`config.mk`:
```
export PLATFORM = asap7
export DESIGN_NAME = dmem_lsu
export DESIGN_NICKNAME = d
export VERILOG_FILES = /design/src/rtl/dmem_lsu.sv
export SDC_FILE = /design/constraint.sdc
export NUM_CORES = 1
export LEC_CHECK = 0
export BUFFER_PORTS_ARGS = -buffer_cell BUFx3_ASAP7_75t_R
export CORE_ASPECT_RATIO = 0.6
export CORE_MARGIN = 1
export CORE_UTILIZATION = 58
export CORNER = TC
export DETAILED_ROUTE_END_ITERATION = 10
export GPL_TIMING_DRIVEN = 0
export PLACE_DENSITY = 0.95
export SYNTH_ARGS = -nofsm -noshare
export SYNTH_HDL_FRONTEND = slang
export SYNTH_SLANG_ARGS = --single-unit
```
`constraint.sdc`:
```
# times in ps, capacitances in fF
create_clock -name clk -period 580 [get_ports clk]
set_input_delay 58 -clock clk [delete_from_list [all_inputs] [get_ports clk]]
set_output_delay 58 -clock clk [all_outputs]
set_load 5 [all_outputs]
```
`src/rtl/dmem_lsu.sv`:
```
// Load/store unit that drives the data-memory port for one core request at a time.
// LSU_MISALIGN_TRAP_EN: trap misaligned halfword/word accesses instead of forcing their low address bits to zero.
module dmem_lsu #(
    parameter int RD_LAT = 1,
    parameter int ADDR_W = 32
) (
    input  logic              clk,
    input  logic              rst,
    input  logic              req_valid,
    output logic              req_ready,
    input  logic              req_store,
    input  logic [2:0]        req_funct3,
    input  logic [ADDR_W-1:0] req_addr,
    input  logic [31:0]       req_wdata,
    output logic              resp_valid,
    input  logic              resp_ready,
    output logic [31:0]       resp_rdata,
    output logic              resp_err,
    output logic [1:0]        resp_cause,
    output logic [1:0]        dmemRW,
    output logic [3:0]        w_en,
    output logic [ADDR_W-1:0] mem_addr,
    output logic [31:0]       mem_din,
    input  logic [31:0]       mem_dout,
    input  logic              mem_outofbound
);

    typedef enum logic [2:0] {IDLE, ISSUE, WAIT, RESP, ERR} state_t;

    localparam logic [2:0] WAIT_LAST = 3'(RD_LAT - 1);

    state_t      state;
    logic        st_q;
    logic [2:0]  f3_q;
    logic [1:0]  lane_q;
    logic [2:0]  wait_cnt;

    logic        illegal;
    logic        trap;
    logic [1:0]  lane;
    logic [3:0]  be;
    logic [31:0] din;
`ifdef LSU_MISALIGN_TRAP_EN
    logic        misal;
`endif

    function automatic logic [31:0] load_ext(input logic [31:0] word, input logic [2:0] f3,
                                             input logic [1:0] lo);
        logic signed [7:0]  b;
        logic signed [15:0] h;
        b = word[{lo, 3'b000} +: 8];
        h = word[{lo[1], 4'b0000} +: 16];
        case (f3)
            3'b000:  load_ext = 32'(b);
            3'b001:  load_ext = 32'(h);
            3'b100:  load_ext = {24'b0, b};
            3'b101:  load_ext = {16'b0, h};
            default: load_ext = word;
        endcase
    endfunction

    // Request decode: legality, effective lane (low bits dropped for misaligned sizes), store lanes
    always_comb begin
        illegal = req_store ? (req_funct3 > 3'b010)
                            : (req_funct3 == 3'b011 || req_funct3[2:1] == 2'b11);
        case (req_funct3[1:0])
            2'b00: begin
                lane = req_addr[1:0];
                be   = 4'b0001 << lane;
                din  = {4{req_wdata[7:0]}};
            end
            2'b01: begin
                lane = {req_addr[1], 1'b0};
                be   = 4'b0011 << lane;
                din  = {2{req_wdata[15:0]}};
            end
            default: begin
                lane = 2'b00;
                be   = 4'b1111;
                din  = req_wdata;
            end
        endcase
`ifdef LSU_MISALIGN_TRAP_EN
        misal = (req_funct3[1:0] == 2'b01 && req_addr[0]) ||
                (req_funct3[1:0] == 2'b10 && req_addr[1:0] != 2'b00);
        trap  = illegal | misal;
`else
        trap  = illegal;
`endif
    end

    always_ff @(posedge clk or negedge rst) begin
        if (!rst) begin
            state      <= IDLE;
            req_ready  <= 1'b1;
            resp_valid <= 1'b0;
            resp_rdata <= '0;
            resp_err   <= 1'b0;
            resp_cause <= 2'b00;
            dmemRW     <= 2'b00;
            w_en       <= 4'b0000;
            mem_addr   <= '0;
            mem_din    <= '0;
            st_q       <= 1'b0;
            f3_q       <= 3'b000;
            lane_q     <= 2'b00;
            wait_cnt   <= 3'b000;
        end else begin
            case (state)
                IDLE: begin
                    if (req_valid) begin
                        req_ready <= 1'b0;
                        st_q      <= req_store;
                        f3_q      <= req_funct3;
                        lane_q    <= lane;
                        if (trap) begin
                            state      <= ERR;
                            resp_valid <= 1'b1;
                            resp_err   <= 1'b1;
                            resp_cause <= illegal ? 2'b11 : 2'b01;
                            resp_rdata <= '0;
                        end else begin
                            state    <= ISSUE;
                            mem_addr <= {req_addr[ADDR_W-1:2], 2'b00};
                            if (req_store) begin
                                dmemRW  <= 2'b01;
                                w_en    <= be;
                                mem_din <= din;
                            end else begin
                                dmemRW  <= 2'b10;
                                w_en    <= 4'b0000;
                            end
                        end
                    end
                end
                ISSUE: begin
                    if (st_q) begin
                        state      <= RESP;
                        dmemRW     <= 2'b00;
                        w_en       <= 4'b0000;
                        resp_valid <= 1'b1;
                        resp_err   <= mem_outofbound;
                        resp_cause <= mem_outofbound ? 2'b10 : 2'b00;
                        resp_rdata <= '0;
                    end else begin
                        state    <= WAIT;
                        wait_cnt <= WAIT_LAST;
                    end
                end
                // Read command stays on the port until the last latency cycle captures the data
                WAIT: begin
                    if (wait_cnt == 3'b000) begin
                        state      <= RESP;
                        dmemRW     <= 2'b00;
                        resp_valid <= 1'b1;
                        resp_err   <= mem_outofbound;
                        resp_cause <= mem_outofbound ? 2'b10 : 2'b00;
                        resp_rdata <= mem_outofbound ? 32'b0 : load_ext(mem_dout, f3_q, lane_q);
                    end else begin
                        wait_cnt <= wait_cnt - 3'd1;
                    end
                end
                RESP, ERR: begin
                    if (resp_ready) begin
                        state      <= IDLE;
                        req_ready  <= 1'b1;
                        resp_valid <= 1'b0;
                        resp_err   <= 1'b0;
                        resp_cause <= 2'b00;
                        resp_rdata <= '0;
                    end
                end
                default: state <= IDLE;
            endcase
        end
    end

endmodule

```
==> run_results.csv, run 1 <==
group,metric,value,unit
outcome,outcome,"complete, no violations",
detailed_routing,wl_per_cell,2.09,µm
die,core_area,161,µm²
sta,maxSlewViolCount,0,
global_route,grt_max_degree,47,
setup_path,cp_common_cell,"BUFx6f",
detailed_routing,wl_m4,422,µm
cells_and_area,drive_gt1_frac,0.421,
sta,setup_viol,0,
cts,ctsResizeCount,0,
setup_path,crit_family,"simple AND/OR/NAND/NOR gates",
min_path,hp-class,"in2reg",
sta,slew_headroom,0.594,
power_and_ir_drop,ir_worst_vdd,7420,µV
global_route,grt_pass1_vias,7461,
sta,max_freq,3.08,GHz
detailed_routing,ant_nets,0,
sta,period_share,0.559,
min_path,hold-path-endpoint,"lane_q[0]$_DFFE_PN0P_",
global_route,overflow,0,
min_path,hold_path_startpoint,"req_addr[0]",
detailed_routing,drt_iter0_drc,196,
global_route,grtUsageTotal,0.132,
cts,cts.sinks,116,
die,placementRows,36,
setup_path,rrSetupSlack,256,ps
setup_path,r2r_end,"resp_rdata[14]$_DFFE_PN0P_",
sta,tightestPinTransition,130,ps
power_and_ir_drop,p_leak,0.100,µW
synth,synthDistinctLibCells,33,
place,port_buffers,208,
cells_and_area,final_area,131,µm²
cts,clk_latency,83,ps
sta,finClkSkew,5.78,ps
cts,htree_levels,4,
setup_path,cp-start-kind,"flip-flop",
detailed_routing,wl,2430,µm
cells_and_area,instances_no_fill,1162,
power_and_ir_drop,p_per_area,13400,nW/µm²
setup_path,arrival,387,ps
synth,ys_ff_latch,116,
global_route,grt_first_pass_wirelength,3800,µm
sta,rsz0062_at_grt,"no",
synth,avgSynthCellArea,0.138,µm²
detailed_routing,wl_m3,1050,µm
die,start_util,0.599,
detailed_routing,dr.pass1.iters,4,
place,dp_hpwl,1830,µm
cts,hold_buffers,32,
cts,cts_tree,"built",
setup_path,crit_buf_inv,2,
cells_and_area,diodes,0,
place,dp_cells,1098,
setup_path,cp_slowest_cell,"DFFASRHQNx1",
setup_path,slowest_delay,77,ps
synth,netlist_area,96.5,µm²
die,die_h,12.0,µm
synth,seq_area_frac_synth,0.456,
cts,clk_pin_slew,16,ps
place,place.gp.congestion,0.619,
place,placed_area,123,µm²
flow_run,max_cap_viol_count,0,
sta,finalCriticalPeriod,324,ps
detailed_routing,drc,0,
cells_and_area,syn2layout_area_growth,35.9,%
min_path,whs_path_depth,3,
sta,hold_violations,0,
setup_path,cp.required,643,ps
detailed_routing,m2_length,828,µm
cells_and_area,nNetsFinal,1182,
setup_path,reg2reg_depth,7,
detailed_routing,via_count,8091,
power_and_ir_drop,totalPowerFinal,1760,µW
synth,yosysWarnings,1,
cts,cts_setup_buffers,0,
die,die_x,18.7,µm
sta,fin_tns_setup,0,ps
cts,cts_made_buffers,17,
detailed_routing,viasPerCell,6.96,
die,design.die.area,224,µm²
cts,clk_path_buf_depth,2,
place,pre_cts_slack,267,ps
setup_path,end_kind,"flip-flop",
setup_path,path_class,"reg2reg",
setup_path,worstPathCellList,"BUFx6f > NAND3x1 > AOI21x1 > OR4x2 > BUFx6f > NAND2x1 > OA31x2",
sta,timing.final.ws_setup,256,ps
synth,syn_inst,700,
die,ioPinCount,212,
cts,root_buffer,"BUFx4",
setup_path,rr_startpoint,"state[0]$_DFFE_PN0P_",
setup_path,critPathMaxFanout,10,
[cell type report]
| cell class | instances | area (µm²) |
|---|---|---|
| flip-flops and latches | 116 | 44.0 |
| multi-input cells | 407 | 42.0 |
| fillers | 717 | 30.0 |
| repair buffers | 242 | 21.3 |
| inverters | 128 | 5.61 |
| tie cells | 118 | 5.16 |
| plain buffers | 47 | 4.84 |
| clock buffers | 19 | 3.78 |
| clock inverters | 13 | 2.41 |
| well taps | 72 | 2.10 |
[sequential cells by signal, indices dropped and copies added (netlist names), 2 cells and up]
signal,flops
resp_rdata,32
dmemRW,2
wait_cnt,3
lane_q,2
state,3
w_en,4
mem_addr,30
mem_din,32
f3_q,3
[metal layers]
layer,up-vias,global-route usage,share of wire
M7,-,0.00127,0.00082
M4,146,0.0511,0.17
M3,857,0.231,0.43
M5,4,0.0469,0.052
M1,2911,-,-
M6,2,0,0
M2,4171,0.331,0.34
[stage by stage]
| step | utilization | hold slack [ps] |
|---|---|---|
| 2_1_floorplan | - | 31.3 |
| 3_3_place_gp | 0.756 | 56.3 |
| 3_5_place_dp | 0.761 | 56.7 |
| 4_1_cts | 0.814 | 3.79 |
| 5_1_grt | 0.814 | 3.47 |
| 6_report | 0.814 | 5.07 |
[cell usage in the layout (no fill, tap or decap), types with 22 or more instances in the layout]
| cell type | synthesis | layout |
|---|---|---|
| NAND2x1 | 70 | 70 |
| NOR2x1 | 41 | 41 |
| TIEHIx1 | 1 | 116 |
| OA211x2 | 22 | 22 |
| OA31x2 | 25 | 25 |
| AND2x2 | 26 | 26 |
| BUFx3 | 10 | 218 |
| INVx1 | 127 | 127 |
| BUFx2 | 26 | 58 |
| AO21x1 | 90 | 90 |
| OA21x2 | 40 | 40 |
| DFFASRHQNx1 | 116 | 116 |
[worst min-delay path, stage by stage]
cell and delay, ps:
BUFx3 16, NAND2x1 16, AOI21x1 11
[report_power, final]
group / total [µW] / leakage [µW] / switching [µW] / internal, µW
Combinational: 1010 / 0.0727 / 533 / 476
Clock: 268 / 0.00734 / 119 / 149
Sequential: 485 / 0.0202 / 81.7 / 403
[worst max-delay path by stage]
stage / endpoint / cells after the start / from / slack (ps)
2_1_floorplan: resp_rdata[10]$_DFFE_PN0P_ / 7 / state[0]$_DFFE_PN0P_ / 288
3_3_place_gp: resp_rdata[17]$_DFFE_PN0P_ / 7 / state[0]$_DFFE_PN0P_ / 268
3_5_place_dp: resp_rdata[16]$_DFFE_PN0P_ / 7 / state[0]$_DFFE_PN0P_ / 267
4_1_cts: resp_rdata[7]$_DFFE_PN0P_ / 7 / state[0]$_DFFE_PN0P_ / 262
5_1_grt: resp_rdata[14]$_DFFE_PN0P_ / 7 / state[0]$_DFFE_PN0P_ / 251
6_report: resp_rdata[14]$_DFFE_PN0P_ / 7 / state[0]$_DFFE_PN0P_ / 256
[Yosys cell counts]
library cell,instances,area (µm²)
INVx1,127,5.55
DFFASRHQNx1,116,44.0
AO21x1,90,7.87
NAND2x1,70,6.12
NOR2x1,41,3.59
OA21x2,40,4.08
AND2x2,26,2.27
BUFx2,26,1.90
OA31x2,25,5.47
OA211x2,22,2.57
AO32x1,18,2.10
AOI21x1,18,2.10
OR3x1,18,1.57
OR2x2,17,1.49
BUFx3,10,0.875
BUFx6f,7,1.02
AND3x1,5,0.437
BUFx12f,4,1.05
OAI21x1,4,0.467
AND4x1,2,0.204
NAND3x1,2,0.321
AND2x4,1,0.146
AND4x2,1,0.117
AO21x2,1,0.102
AO31x2,1,0.233
AOI211x1,1,0.175
INVx2,1,0.0583
MAJx2,1,0.131
OAI22x1,1,0.146
OR4x2,1,0.117
TIEHIx1,1,0.0437
TIELOx1,1,0.0437
XOR2x2,1,0.160
[cells by family after synthesis]
family / count (synthesis) / synth area share
AOI/OAI and AO/OA: 221 / 0.262
and+or+nand+nor: 184 / 0.170
buffers and inverters: 175 / 0.108
DFF: 116 / 0.456
other: 2 / 0.000906
xor gates and xnor gates: 1 / 0.00166
adders and majority gates: 1 / 0.00136
Note: power is estimated with default switching activity, not from simulation.
==> run 2, diff against run 1 <==
--- a/config.mk
+++ b/config.mk
@@ -8,7 +8,7 @@
 export BUFFER_PORTS_ARGS = -buffer_cell BUFx3_ASAP7_75t_R
 export CORE_ASPECT_RATIO = 0.6
 export CORE_MARGIN = 1
-export CORE_UTILIZATION = 58
+export CORE_UTILIZATION = 54
 export CORNER = TC
 export DETAILED_ROUTE_END_ITERATION = 10
 export GPL_TIMING_DRIVEN = 0
==> constraint.sdc (replaced) <==
# times in ps, capacitances in fF
create_clock -name clk -period 330 [get_ports clk]
set_input_delay 33 -clock clk [delete_from_list [all_inputs] [get_ports clk]]
set_output_delay 33 -clock clk [all_outputs]
set_load 5 [all_outputs]
==> run 2 against run 1 <==
Effect of this change: wire length grew 8.7%; critical endpoint is now resp_rdata[16]$_DFFE_PN0P_; non-clock buffer count grew 108; cell area grew 5.5%; largest power group unchanged.
==> run_results.csv, run 2 (synthesis results as in run 1) <==
group,metric,value,unit
detailed_routing,via_count,8591,
sta,slew_headroom,0.434,
sta,setup_viol,0,
setup_path,critPathMaxFanout,10,
sta,maxSlewViolCount,0,
cts,htree_levels,4,
cells_and_area,fillerInstances,820,
setup_path,path_class,"reg2reg",
detailed_routing,wl_per_cell,2.07,µm
sta,period_share,0.963,
setup_path,cp.required,395,ps
cells_and_area,nNetsFinal,1290,
setup_path,worstPathCellList,"BUFx6f > NAND3x1 > AOI21x1 > OR4x2 > BUFx6f > NAND2x1 > OA31x2",
place,port_buffers,208,
setup_path,cp_slowest_cell,"DFFASRHQNx1",
power_and_ir_drop,swShare,0.415,
place,dp_hpwl,1880,µm
sta,finalCriticalPeriod,318,ps
setup_path,cp_common_cell,"BUFx6f",
cells_and_area,drive_gt1_frac,0.473,
cts,root_buffer,"BUFx4",
power_and_ir_drop,totalPowerFinal,3110,µW
cts,cts_made_buffers,17,
cts,cts_tree,"built",
setup_path,end_kind,"flip-flop",
power_and_ir_drop,power_frac_comb,0.579,
setup_path,arrival,383,ps
setup_path,crit_family,"simple AND/OR/NAND/NOR gates",
min_path,hp-class,"in2reg",
cts,clk_path_buf_depth,2,
sta,fin_tns_setup,0,ps
outcome,outcome,"complete, no violations",
global_route,overflow,0,
power_and_ir_drop,intPower,1820,µW
die,ioPinCount,212,
global_route,grt_first_pass_wirelength,4040,µm
place,place.gp.congestion,0.615,
cts,clk_pin_slew,15,ps
sta,finClkSkew,5.42,ps
power_and_ir_drop,p_per_area,22500,nW/µm²
detailed_routing,drt_iter0_drc,225,
die,start_util,0.546,
sta,rsz0062_at_grt,"no",
cts,cts.sinks,116,
power_and_ir_drop,clockPowerShare,0.147,
global_route,grt_max_degree,44,
global_route,grtUsageTotal,0.135,
setup_path,crit_buf_inv,2,
setup_path,slowest_delay,76,ps
die,core_area,177,µm²
power_and_ir_drop,ir_worst_vdd,7330,µV
sta,tightestPinTransition,181,ps
die,design.die.area,238,µm²
cells_and_area,mostFrequentLayoutCells,"218 x BUFx3, 167 x BUFx2, 127 x INVx1",
cells_and_area,diodes,0,
flow_run,max_cap_viol_count,0,
power_and_ir_drop,p_sw,1290,µW
cells_and_area,largest_registers,"mem_din x32, resp_rdata x32, mem_addr x30",
die,placementRows,38,
sta,hold_violations,0,
power_and_ir_drop,pwr-share-seq,0.274,
detailed_routing,wl,2640,µm
sta,max_freq,3.15,GHz
detailed_routing,dr.pass1.iters,4,
global_route,grt_pass1_vias,7865,
cts,clk_latency,84,ps
die,die_x,19.3,µm
detailed_routing,ant_nets,0,
detailed_routing,drc,0,
detailed_routing,viasPerCell,6.74,
cells_and_area,final_common_cell,"BUFx3",
setup_path,cp-start-kind,"flip-flop",
power_and_ir_drop,p_leak,0.107,µW
die,die_h,12.4,µm
cells_and_area,syn2layout_area_growth,43.4,%
run 2: power groups by stage:
| stage | Clock, µW | Combinational [µW] | Sequential (µW) |
|---|---|---|---|
| CTS | 460 | 1790 | 850 |
| floorplan | 0 | 1320 | 837 |
| global route | 474 | 1870 | 863 |
| detailed placement | 0 | 1760 | 858 |
| finish | 457 | 1800 | 853 |
| global placement | 0 | 1730 | 854 |
run 2: final cells by class:
cell class	count	area, µm²	share of cell area
Inverter	128	5.61	0.0406
Tap cell	76	2.22	0.0160
Multi-Input combinational cell	407	42.0	0.304
Clock buffer	20	3.82	0.0276
Sequential cell	116	44.0	0.318
Timing Repair Buffer	350	29.2	0.211
Tie cell	118	5.16	0.0373
Clock inverter	12	1.57	0.0114
Buffer	47	4.84	0.0350
run 2: stage by stage:
stage / hold WS, ps / utilization / setup slack (ps) / cell area (µm²) / std cells
2_1_floorplan: 6.33 / - / 37.9 / 102 / 816
3_3_place_gp: 56.2 / 0.690 / 19.5 / 122 / 1100
3_5_place_dp: 56.4 / 0.695 / 16.0 / 123 / 1102
4_1_cts: 0.0271 / 0.778 / 14.5 / 138 / 1263
5_1_grt: -0.373 / 0.783 / 1.72 / 138 / 1274
6_report: 3.28 / 0.783 / 12.2 / 138 / 1274
run 2: layer usage:
layer	vias to the layer above	global-route usage	routed length, µm
M2	4459	0.334	911
M5	4	0.0401	122
M1	3127	-	-
M6	2	0	0
M3	858	0.249	1160
M4	141	0.0465	444
M7	-	0	1
run 2: path summary, 6_finish.rpt:
kind / start / to / slack (ps) / cells past startpoint
hold reg to reg: dmemRW[0]$_DFFE_PN0P_ / dmemRW[0]$_DFFE_PN0P_ / 57 / 1
setup reg to reg: state[0]$_DFFE_PN0P_ / resp_rdata[16]$_DFFE_PN0P_ / 12 / 7
min in group asynchronous: rst / resp_rdata[15]$_DFFE_PN0P_ / 11 / 5
setup / recovery: state[0]$_DFFE_PN0P_ / resp_rdata[16]$_DFFE_PN0P_ / 12 / 7
hold / removal: req_addr[25] / mem_addr[25]$_DFFE_PN0P_ / 3 / 4
max in group asynchronous: rst / resp_rdata[3]$_DFFE_PN0P_ / 225 / 5
run 2: what timing repair did:
| item | in CTS | in global routing |
|---|---|---|
| setup buffers | 0 | 0 |
| endpoints found under the hold margin | 133 | 11 |
| gates resized for setup | 0 | 0 |
| hold buffers | 129 | 11 |
run 2: worst min-delay path, stage by stage:
cell	delay (ps)
BUFx2	15
BUFx3	16
BUFx2	17
AO21x1	20
==> run 3, diff against run 2 <==
--- a/config.mk
+++ b/config.mk
@@ -5,13 +5,15 @@
 export SDC_FILE = /design/constraint.sdc
 export NUM_CORES = 1
 export LEC_CHECK = 0
+export ABC_AREA = 1
 export BUFFER_PORTS_ARGS = -buffer_cell BUFx3_ASAP7_75t_R
 export CORE_ASPECT_RATIO = 0.6
 export CORE_MARGIN = 1
-export CORE_UTILIZATION = 54
+export CORE_UTILIZATION = 55
 export CORNER = TC
 export DETAILED_ROUTE_END_ITERATION = 10
 export GPL_TIMING_DRIVEN = 0
+export HOLD_SLACK_MARGIN = 6.0
 export PLACE_DENSITY = 0.95
 export SYNTH_ARGS = -nofsm -noshare
 export SYNTH_HDL_FRONTEND = slang
==> run 3 against run 2 <==
Effect of this change: die area increased by 3.2%; register-to-register slack got worse by 5 ps; non-clock buffer count increased by 65; clock skew increased by 0.27 ps; combinational power increased by 7%; largest power group unchanged; worst setup slack got worse by 4.9 ps; cell count increased by 12%.
==> run_results.csv, run 3 <==
group,metric,value,unit
detailed_routing,ant_nets,0,
cells_and_area,final_area,148,µm²
global_route,grtUsageTotal,0.144,
synth,avgSynthCellArea,0.130,µm²
cts,clk_pin_slew,15,ps
synth,yosysMostFrequentCell,"INVx1",
cells_and_area,nNetsFinal,1438,
sta,setup_viol,0,
sta,finClkSkew,5.69,ps
sta,slew_headroom,0.449,
synth,async_reset_ff_frac,1.00,
cells_and_area,syn2layout_area_growth,45.5,%
setup_path,cp-start-kind,"flip-flop",
sta,tightestPinTransition,176,ps
synth,synthDistinctLibCells,30,
place,dp_hpwl,1980,µm
setup_path,rr_startpoint,"state[1]$_DFFE_PN0P_",
cts,clk_latency,83,ps
sta,max_freq,3.10,GHz
setup_path,arrival,384,ps
synth,syn_inst,784,
flow_run,max_cap_viol_count,0,
sta,rsz0062_at_grt,"yes",
detailed_routing,wl,2910,µm
cells_and_area,drive_gt1_frac,0.419,
global_route,grt_first_pass_wirelength,4500,µm
setup_path,rrSetupSlack,7,ps
cells_and_area,fillerInstances,731,
synth,synth_top_cell_by_area,"DFFASRHQNx1",
cts,root_buffer,"BUFx4",
sta,maxSlewViolCount,0,
sta,whs,7.99,ps
sta,fin_tns_setup,0,ps
detailed_routing,wl_per_cell,2.05,µm
power_and_ir_drop,totalPowerFinal,3150,µW
synth,yosysWarnings,1,
place,place.gp.congestion,0.576,
die,die_x,19.6,µm
sta,period_share,0.978,
min_path,whs_path_depth,6,
cells_and_area,largest_registers,"mem_din x32, resp_rdata x32, mem_addr x30",
setup_path,critPathMaxFanout,10,
place,port_buffers,208,
setup_path,path_class,"reg2reg",
synth,yosys-top-cells-area,"DFFASRHQNx1 43%, OAI21x1 16%, AO21x1 7.6%",
setup_path,reg2reg_depth,8,
synth,ys_ff_latch,116,
die,core_area,180,µm²
place,placed_area,128,µm²
detailed_routing,dr.pass1.iters,3,
cts,htree_levels,4,
die,design.die.area,245,µm²
global_route,grt_pass1_vias,8749,
cells_and_area,final_common_cell,"BUFx2",
detailed_routing,via_count,9397,
die,ioPinCount,212,
cts,cts.sinks,116,
detailed_routing,drc,0,
detailed_routing,drt_iter0_drc,212,
cells_and_area,mostFrequentLayoutCells,"231 x BUFx2, 221 x BUFx3, 157 x INVx1",
setup_path,r2r_end,"resp_rdata[28]$_DFFE_PN0P_",
min_path,hold-path-endpoint,"resp_rdata[18]$_DFFE_PN0P_",
power_and_ir_drop,p_leak,0.119,µW
synth,netlist_area,102,µm²
setup_path,end_kind,"flip-flop",
global_route,overflow,0,
place,pre_cts_slack,3.92,ps
die,placementRows,38,
synth,seq_area_frac_synth,0.432,
min_path,hold_path_startpoint,"mem_dout[18]",
setup_path,cp.required,391,ps
die,die_h,12.5,µm
cells_and_area,diodes,0,
synth,synthFlopType,"DFFASRHQNx1",
global_route,grt_max_degree,45,
cts,cts_made_buffers,17,
outcome,outcome,"complete, no violations",
cells_and_area,seq_area,44.0,µm²
sta,hold_violations,0,
synth,synth.top_cells.by_count,"157 x INVx1, 140 x OAI21x1, 116 x DFFASRHQNx1",
cells_and_area,multiInputGateArea,46.3,µm²
die,start_util,0.568,
min_path,hp-class,"in2reg",
synth,synth_top_area_share,0.432,
cts,cts_tree,"built",
power_and_ir_drop,p_per_area,21200,nW/µm²
detailed_routing,viasPerCell,6.61,
power_and_ir_drop,ir_worst_vdd,7190,µV
sta,finalCriticalPeriod,323,ps
sta,timing.final.ws_setup,7.27,ps
cts,clk_path_buf_depth,2,
-- run 3: cells by family after synthesis --
group                  after synthesis  share of synthesized area
other                                2                   0.000858
flip-flops                         116                      0.432
XOR/XNOR                             1                    0.00157
buffers and inverters              208                      0.113
AND/OR/NAND/NOR                    192                      0.175
AO/OA/AOI/OAI                      265                      0.277
-- run 3: how the worst max path moves through the flow --
stage                         startpoint                         end  slack [ps]  cells after the start
CTS                 state[1]$_DFFE_PN0P_   resp_rdata[7]$_DFFE_PN0P_           4                      8
global route        state[1]$_DFFE_PN0P_   resp_rdata[7]$_DFFE_PN0P_          -2                      8
global placement    state[1]$_DFFE_PN0P_   resp_rdata[7]$_DFFE_PN0P_           9                      8
detailed placement  state[1]$_DFFE_PN0P_   resp_rdata[7]$_DFFE_PN0P_           4                      8
floorplan           state[1]$_DFFE_PN0P_  resp_rdata[23]$_DFFE_PN0P_          35                      8
finish              state[1]$_DFFE_PN0P_  resp_rdata[28]$_DFFE_PN0P_           7                      8
-- run 3: metrics by stage --
step	util	instances
CTS	0.822	1414
global placement	0.710	1184
floorplan	-	900
global route	0.826	1422
detailed placement	0.714	1186
finish	0.826	1422
-- run 3: area by class of cell --
type                       instances  share of cell area
multi-input combinational        458               0.312
sequential                       116               0.297
timing repair buffer             414               0.229
inverter                         160              0.0478
tie                              118              0.0348
buffer                            48              0.0304
clock buffer                      20              0.0269
tap                               76              0.0150
clock inverter                    12             0.00777
-- run 3: per-layer routing --
metal / routed length [µm] / global-route usage
M6: 0 / 0
M4: 488 / 0.0542
M2: 926 / 0.334
M7: 0 / 0
M3: 1360 / 0.279
M5: 129 / 0.0428
-- run 3: where the power goes --
group | total, µW | leakage, µW | switching (µW) | internal (µW)
combinational | 1920 | 0.0926 | 1170 | 753
clock | 474 | 0.00736 | 205 | 269
sequential | 752 | 0.0189 | 111 | 641
total | 3150 | 0.119 | 1480 | 1660
-- run 3: repair_timing --
item	in CTS	in global routing
setup buffers	0	4
endpoints found under the setup margin	0	42
endpoints found under the hold margin	142	4
resized for setup	0	1
hold buffers	196	4
-- run 3: worst max-delay path, stage by stage, from the launching register on --
cell	delay, ps
DFFASRHQNx1	76
INVx1	33
NAND3x2	21
INVx1	25
NAND2x2	30
INVx2	32
BUFx3	42
OAI21x1	20
OAI21x1	16
